[src/rtl/fpu_arbiter.sv]
`default_nettype none
// ============================================================================
// Module   : fpu_arbiter
// Purpose  : Round-robin scheduler sharing one free-running FPU adder among
//            N_REQ requesters; holds operands until the FPU output settles.
// Revision : 1.0  initial release
// ============================================================================
module fpu_arbiter #(
    parameter int  N_REQ       = 4,
    parameter int  HOLD_CYCLES = 256,
    localparam int ID_W        = $clog2(N_REQ)
) (
    input  logic                 clock100KHz,
    input  logic                 reset,
    input  logic [N_REQ-1:0]     req_valid,
    input  logic [32*N_REQ-1:0]  req_op_a,
    input  logic [32*N_REQ-1:0]  req_op_b,
    output logic [N_REQ-1:0]     req_ready,
    output logic                 rsp_valid,
    output logic [ID_W-1:0]      rsp_id,
    output logic [31:0]          rsp_data,
    output logic [3:0]           rsp_status,
    output logic                 busy,
    output logic [31:0]          fpu_op_a,
    output logic [31:0]          fpu_op_b,
    input  logic [31:0]          fpu_data_in,
    input  logic [3:0]           fpu_status_in
);

    localparam int c_CNT_W = $clog2(HOLD_CYCLES);

    typedef enum logic [1:0] {
        c_IDLE    = 2'b00,
        c_WAIT    = 2'b01,
        c_RESPOND = 2'b10
    } state_t;

    state_t              r_state;
    state_t              w_state_next;
    logic [ID_W-1:0]     r_ptr;
    logic [ID_W-1:0]     r_id;
    logic [ID_W-1:0]     w_win_id;
    logic                w_win_found;
    logic [ID_W:0]       w_sum;
    logic [c_CNT_W-1:0]  r_cnt;
    logic                w_last;
    logic                w_grant;
    logic [N_REQ-1:0]    w_ready;
    logic                r_busy;
    logic                r_rsp_valid;
    logic [ID_W-1:0]     r_rsp_id;
    logic [31:0]         r_rsp_data;
    logic [3:0]          r_rsp_status;
    logic [31:0]         r_op_a;
    logic [31:0]         r_op_b;

    // Cyclic search for the first pending request at or after the pointer.
    always_comb begin
        w_win_found = 1'b0;
        w_win_id    = '0;
        w_sum       = '0;
        for (int k = 0; k < N_REQ; k++) begin
            w_sum = {1'b0, r_ptr} + (ID_W+1)'(k);
            if (w_sum >= (ID_W+1)'(N_REQ)) begin
                w_sum = w_sum - (ID_W+1)'(N_REQ);
            end
            if (!w_win_found && req_valid[w_sum[ID_W-1:0]]) begin
                w_win_found = 1'b1;
                w_win_id    = w_sum[ID_W-1:0];
            end
        end
    end

    assign w_last = (r_cnt == c_CNT_W'(HOLD_CYCLES - 1));

    always_ff @(posedge clock100KHz) begin
        if (!reset) begin
            r_state <= c_IDLE;
        end else begin
            r_state <= w_state_next;
        end
    end

    always_comb begin
        w_state_next = r_state;
        w_ready      = '0;
        w_grant      = 1'b0;
        case (r_state)
            c_IDLE: begin
                if (w_win_found) begin
                    w_ready[w_win_id] = 1'b1;
                    w_grant           = 1'b1;
                    w_state_next      = c_WAIT;
                end
            end
            c_WAIT: begin
                if (w_last) begin
                    w_state_next = c_RESPOND;
                end
            end
            c_RESPOND: w_state_next = c_IDLE;
            default:   w_state_next = c_IDLE;
        endcase
    end

    always_ff @(posedge clock100KHz) begin
        if (!reset) begin
            r_ptr        <= '0;
            r_id         <= '0;
            r_cnt        <= '0;
            r_busy       <= 1'b0;
            r_rsp_valid  <= 1'b0;
            r_rsp_id     <= '0;
            r_rsp_data   <= '0;
            r_rsp_status <= '0;
            r_op_a       <= '0;
            r_op_b       <= '0;
        end else begin
            r_rsp_valid <= 1'b0;
            if (w_grant) begin
                r_op_a <= req_op_a[{w_win_id, 5'b0} +: 32];
                r_op_b <= req_op_b[{w_win_id, 5'b0} +: 32];
                r_id   <= w_win_id;
                r_ptr  <= (w_win_id == ID_W'(N_REQ - 1)) ? '0 : w_win_id + ID_W'(1);
                r_cnt  <= '0;
                r_busy <= 1'b1;
            end
            // The FPU has no handshake, so the result is taken on the final hold cycle.
            if (r_state == c_WAIT) begin
                r_cnt <= r_cnt + c_CNT_W'(1);
                if (w_last) begin
                    r_rsp_data   <= fpu_data_in;
                    r_rsp_status <= fpu_status_in;
                    r_rsp_id     <= r_id;
                    r_rsp_valid  <= 1'b1;
                end
            end
            if (r_state == c_RESPOND) begin
                r_busy <= 1'b0;
            end
        end
    end

    assign req_ready  = w_ready;
    assign rsp_valid  = r_rsp_valid;
    assign rsp_id     = r_rsp_id;
    assign rsp_data   = r_rsp_data;
    assign rsp_status = r_rsp_status;
    assign busy       = r_busy;
    assign fpu_op_a   = r_op_a;
    assign fpu_op_b   = r_op_b;

endmodule
`default_nettype wire

[config.mk]
export PLATFORM = ihp-sg13g2
export DESIGN_NAME = fpu_arbiter
export DESIGN_NICKNAME = d
export VERILOG_FILES = /design/src/rtl/fpu_arbiter.sv
export SDC_FILE = /design/constraint.sdc
export NUM_CORES = 1
export LEC_CHECK = 0
export BUFFER_PORTS_ARGS = -buffer_cell sg13g2_buf_2
export CAP_MARGIN = 0
export CORE_MARGIN = 25
export CORE_UTILIZATION = 33
export CTS_CLUSTER_SIZE = 8
export DETAILED_ROUTE_END_ITERATION = 7
export SETUP_SLACK_MARGIN = 0.2
export SLEW_MARGIN = 5
export SYNTH_ARGS = -nofsm -noshare
export SYNTH_HDL_FRONTEND = slang
export SYNTH_SLANG_ARGS = --single-unit
[constraint.sdc]
create_clock -name clock100KHz -period 1.4 [get_ports clock100KHz]
set_input_delay 0.07 -clock clock100KHz [delete_from_list [all_inputs] [get_ports clock100KHz]]
set_output_delay 0.07 -clock clock100KHz [all_outputs]
set_load 0.02 [all_outputs]
==> results of run 1 <==
## worst min-delay path by stage
| stage | start | endpoint | cells after the start | slack, ns |
|---|---|---|---|---|
| detailed placement | fpu_data_in[16] | rsp_data[16] | 3 | 0.24 |
| CTS | req_op_a[59] | fpu_op_a[27] | 4 | 0.0001 |
| global placement | fpu_data_in[16] | rsp_data[16] | 3 | 0.24 |
| global route | req_op_a[59] | fpu_op_a[27] | 4 | 0.007 |
| finish | req_op_a[59] | fpu_op_a[27] | 4 | 0.02 |
| floorplan | fpu_data_in[30] | rsp_data[30] | 2 | 0.17 |
## cell families after synthesis
group / after synthesis
AO/OA/AOI/OAI: 355
XOR/XNOR: 4
buffers and inverters: 128
flip-flops: 118
multiplexers: 1
other: 1
AND/OR/NAND/NOR: 254
## worst max-delay path, cell delays in order (launching register included)
cell and delay [ns]:
dfrbpq_2 0.20, buf_1 0.08, o21ai_1 0.10, or3_2 0.26
buf_8 0.10, buf_16 0.07, buf_16 0.08, buf_16 0.08
and3_1 0.07, a221oi_1 0.17, o21ai_1 0.10
## synth_stat cells, drive strengths merged
master,instances
and2,27
a22oi,45
mux2,1
nor4,2
nor2b,8
o21ai,112
xor2,2
or3,1
nand3b,1
nor3,5
and3,44
a221oi,66
and4,2
a21oi,87
or4,2
or2,1
xnor2,2
buf,99
nand4,3
dfrbpq,118
nand3,49
nand2,50
nor2,17
a21o,45
tiehi,1
nand2b,42
inv,29
## where the power goes
group          internal (mW)  switching [mW]
sequential              4.92           0.134
combinational           1.76            1.43
clock                   3.40            1.39
total                   10.1            2.95
## area by class of cell
cell class / instances / area [sq um] / share of cell area [%]
inverters: 29 / 165 / 0.598
repair buffers: 896 / 12500 / 45.2
flip-flops and latches: 118 / 5790 / 21.0
tie cells: 118 / 856 / 3.10
multi-input cells: 614 / 6750 / 24.4
clock buffers: 49 / 1500 / 5.45
clock inverters: 10 / 54.4 / 0.197
## per-layer routing
| metal | up-vias | wire length [um] |
|---|---|---|
| Metal5 | - | 108 |
| Metal4 | 18 | 7800 |
| Metal3 | 877 | 24800 |
| Metal2 | 5439 | 32700 |
| Metal1 | 5078 | - |
## state kept, by name, indices dropped and copies added, names as in the netlist
signal / cells
rsp_status: 4
r_id: 2
fpu_op_a: 32
busy: 1
fpu_op_b: 32
rsp_valid: 1
r_ptr: 2
rsp_data: 32
rsp_id: 2
r_cnt: 8
r_state: 2
## what timing repair did
item,4_1_cts,5_1_grt
hold endpoints to repair,106,1
pin swaps,128,47
setup buffers,47,9
setup endpoints to repair,108,103
hold buffers,276,1
gates resized for setup,226,69
==> run_results.csv, run 1 <==
group,metric,value,unit
cts,clk_latency,0.37,ns
global_route,overflow,0,
cts,root_buffer,"buf_8",
logic_synthesis,yosys.area.top_type,"dfrbpq_1",
critical_path,cp-end-kind,"flip-flop",
run_status,violations,"max-fanout violations, negative setup slack",
global_route,antenna_found_initial,0,
route,post_drt_via_cell_ratio,6.22,
floorplan,io_pins,406,
sta,hold_viol,0,
critical_path,reg2reg_from,"r_ptr[1]",
layout,final_layout_size_suffix_gt1_share,38.2,%
route,detail_route.iter0.violations,1217,
global_route,grtUsagemetal3,17.2,%
critical_path,worstSetupPathType,"flip-flop to flip-flop",
power_and_ir_drop,power.density,472,nW/um^2
sta,hold_ws,0.0193,ns
critical_path,required,1.64,ns
logic_synthesis,ys_seq_area_share,41.3,%
power_and_ir_drop,leakage,1250,nW
global_route,first_global_vias,11147,
global_route,grtUsagemetal4,2.61,%
cts,cts_buffers,49,
layout,final_cell_area,27600,sq um
cts,clock-sinks,118,
critical_path,crit_path_end,"fpu_op_b[6]",
sta,skew,0.0124,ns
power_and_ir_drop,vdd_drop_max,12600,uV
sta,fin_ws,-0.0370,ns
cts,h-tree-depth,5,
cts,cts_tree,"built",
logic_synthesis,synth_comb_area_leader,"compound AO/OA/AOI/OAI gates",
placed_design,routabilityCongestion,0.610,
layout,diodes,0,
sta,drv_fanout,1,
logic_synthesis,postSynthAreaPerCell,16.3,sq um
floorplan,core-area,41900,sq um
sta,worstMarginPinSlew,0.254,ns
sta,relSlewSlack,89.9,%
worst_hold_path,min_path_type,"input pin to flip-flop",
critical_path,reg2reg_to,"fpu_op_b[6]",
sta,rsz0062_at_grt,"true",
critical_path,cp-start-kind,"flip-flop",
layout,areaGrowthSynthToFinish,97.2,%
placed_design,port_buffers,405,
sta,setup_tns,-0.136,ns
floorplan,start_util,33.4,%
logic_synthesis,yosys_register_bits,118,
route,avgRoutedWirePerCell,35.7,um
layout,fillers,1818,
layout,nets,2124,
critical_path,ff2ff_setup_slack,-0.04,ns
logic_synthesis,netlist.area_leader.share,41.3,%
route,drt_first_pass_iters,5,
run_status,status,"finished with violations",
layout,mostFrequentLayoutCell,"buf_2",
logic_synthesis,netlist_area,14000,sq um
sta,setup-violations-final,6,
floorplan,fp.dieW,256,um
global_route,grt.total_usage,12.7,%
logic_synthesis,yosys_warnings,1,
logic_synthesis,synth_cell_types,38,
logic_synthesis,synthXorXnorAreaFrac,0.415,%
layout,final-instance-count-excl-fill,1834,
floorplan,dieArea,65500,sq um
logic_synthesis,synthTopCellsByArea,"dfrbpq_1 41%, o21ai_1 7.3%, a221oi_1 6.8%, buf_8 5.1%, a21oi_1 4.5%",
layout,layout_common_cells,"428 x buf_2, 277 x dlygate4sd3_1, 118 x tiehi, 112 x o21ai_1, 111 x dfrbpq_1",
placed_design,dp_cells,1442,
route,num_vias,11412,
logic_synthesis,synthSimpleGateAreaFrac,17.7,%
sta,max_freq,0.696,GHz
sta,period_share,103,%
placed_design,dp_hpwl,39700,um
global_route,grt_max_degree,17,
route,ant_nets,0,
cts,cts_buffer_depth,3,
floorplan,rows,54,
placed_design,placed_area,18400,sq um
global_route,gr-max-usage-layer,"Metal2",
power_and_ir_drop,total_power,13.0,mW
critical_path,worstRegToRegCells,10,
route,drc,0,
floorplan,nWellTaps,0,
cts,clkSlewWorstSetupHoldPaths,0.03,ns
route,drt-total-wl,65500,um
run,drv_cap,0,
critical_path,worstPathMaxFanout,6,
logic_synthesis,synth_compound_area_share,28.0,%
critical_path,startpoint,"r_ptr[1]",
global_route,grt_first_pass_wirelength,92000,um
placed_design,place_ws,-0.0610,ns
layout,fin_util,65.8,%
floorplan,die_y,256,um
logic_synthesis,synthMuxAreaShare,0.130,%
sta,maxSlewViolCount,0,
critical_path,worstPathArrival,1.68,ns
logic_synthesis,syn_inst,861,
sta,period_needed,1.44,ns
global_route,grt.metal2_usage,33.1,%
No activity file was read; power rests on OpenSTA's default activity.
==> run 2, diff against run 1 <==
==> constraint.sdc (replaced) <==
create_clock -name clock100KHz -period 1.27 [get_ports clock100KHz]
set_input_delay 0.0635 -clock clock100KHz [delete_from_list [all_inputs] [get_ports clock100KHz]]
set_output_delay 0.0635 -clock clock100KHz [all_outputs]
set_load 0.02 [all_outputs]
==> run_results.csv, run 2 (synthesis gave the netlist of run 1 again) <==
group,metric,value,unit
run_status,status,"finished with violations",
run_status,violations,"max-fanout violations, negative setup slack",
critical_path,slowest_delay,0.20,ns
sta,relSlewSlack,88.5,%
power_and_ir_drop,leakage,1270,nW
route,drt-total-wl,63800,um
critical_path,cp-end-kind,"flip-flop",
layout,diodes,0,
sta,period_share,121,%
sta,worstMarginPinSlew,0.288,ns
sta,drv_fanout,1,
cts,clock-sinks,118,
placed_design,dp_cells,1469,
global_route,first_global_vias,11160,
floorplan,fp.dieW,256,um
floorplan,start_util,33.4,%
layout,nets,2139,
floorplan,io_pins,406,
critical_path,worstRegToRegCells,14,
layout,mostFrequentLayoutCell,"buf_2",
critical_path,path_buf_inv,9,
global_route,grt_first_pass_wirelength,89300,um
layout,layout_common_cells,"437 x buf_2, 282 x dlygate4sd3_1, 118 x tiehi, 115 x dfrbpq_1, 112 x o21ai_1",
layout,areaGrowthSynthToFinish,92.2,%
critical_path,cp-start-kind,"flip-flop",
critical_path,worstPathMaxFanout,7,
sta,hold_viol,0,
floorplan,dieArea,65500,sq um
placed_design,place_ws,-0.0963,ns
critical_path,crit_top_cell,"buf_1",
sta,rsz0062_at_grt,"true",
route,drt_first_pass_iters,5,
critical_path,cpMaxStageDelayCell,"dfrbpq_2",
critical_path,worstSetupPathType,"flip-flop to flip-flop",
cts,root_buffer,"buf_8",
placed_design,port_buffers,405,
layout,final_layout_size_suffix_gt1_share,36.6,%
critical_path,cp_top_family,"buffers and inverters",
sta,maxSlewViolCount,0,
worst_hold_path,min_path_type,"input pin to flip-flop",
route,num_vias,11249,
floorplan,nWellTaps,0,
sta,period_needed,1.54,ns
cts,clk_latency,0.38,ns
placed_design,routabilityCongestion,0.601,
floorplan,die_y,256,um
run,drv_cap,0,
cts,clkSlewWorstSetupHoldPaths,0.03,ns
layout,fin_util,64.1,%
sta,setup-violations-final,72,
layout,final-instance-count-excl-fill,1849,
placed_design,placed_area,19000,sq um
cts,cts_buffer_depth,3,
global_route,antenna_found_initial,0,
route,detail_route.iter0.violations,1188,
cts,cts_tree,"built",
critical_path,crit_cells,14,
sta,hold_ws,0.0268,ns
floorplan,rows,54,
route,drc,0,
power_and_ir_drop,total_power,14.0,mW
sta,skew,0.0176,ns
cts,cts_buffers,49,
power_and_ir_drop,power.density,522,nW/um^2
layout,final_cell_area,26900,sq um
sta,setup_tns,-7.21,ns
sta,max_freq,0.649,GHz
global_route,overflow,0,
global_route,grt_max_degree,17,
critical_path,required,1.49,ns
route,ant_nets,0,
placed_design,dp_hpwl,40300,um
worst_hold_path,min_delay_path_depth,4,
global_route,grt.total_usage,12.3,%
route,post_drt_via_cell_ratio,6.08,
critical_path,cp_cell_sequence,"nor2b_2 > nor4_2 > buf_1 > buf_1 > buf_1 > buf_1 > buf_1 > buf_1 > buf_2 > buf_8 > buf_8 > o21ai_1 > a21o_1 > o21ai_1",
sta,fin_ws,-0.271,ns
floorplan,core-area,41900,sq um
route,avgRoutedWirePerCell,34.5,um
critical_path,worstPathArrival,1.76,ns
power_and_ir_drop,vdd_drop_max,8500,uV
cts,h-tree-depth,5,
layout,fillers,1898,
[run 2: report_power, final]
part	total [mW]	internal, mW	switching, mW
combinational	3.16	1.69	1.48
sequential	5.56	5.42	0.143
clock	5.31	3.75	1.56
[run 2: timing repair]
item / CTS / global route
endpoints found under the hold margin: 108 / 0
endpoints found under the setup margin: 110 / 112
setup buffers: 30 / 9
hold buffers: 282 / 0
pin swaps: 52 / 54
resized for setup: 119 / 64
[run 2: area by class of cell]
cell class	instances	area, sq um	share of cell area (%)
inverters	29	158	0.587
multi-input cells	614	6700	24.9
repair buffers	911	11800	44.0
clock inverters	10	54.4	0.202
tie cells	118	856	3.18
flip-flops and latches	118	5790	21.5
clock buffers	49	1500	5.59
[run 2: layer usage]
layer	track usage [%]	vias to the layer above	routed length, um
Metal2	31.6	5237	31600
Metal5	0	-	8
Metal3	17.0	893	24500
Metal1	-	5111	-
Metal4	2.62	8	7650
[run 2: path summary, 6_finish.rpt]
check / startpoint / end / slack [ns]
hold reg to reg: busy / busy / 0.28
hold / removal: req_op_a[41] / fpu_op_a[9] / 0.03
setup reg to reg: r_ptr[0] / fpu_op_b[3] / -0.27
setup / recovery: r_ptr[0] / fpu_op_b[3] / -0.27
[run 2: tightest hold or removal path, stage by stage]
cell and delay (ns):
buf_2 0.05, o21ai_1 0.04, a21o_1 0.12, nand4_1 0.04
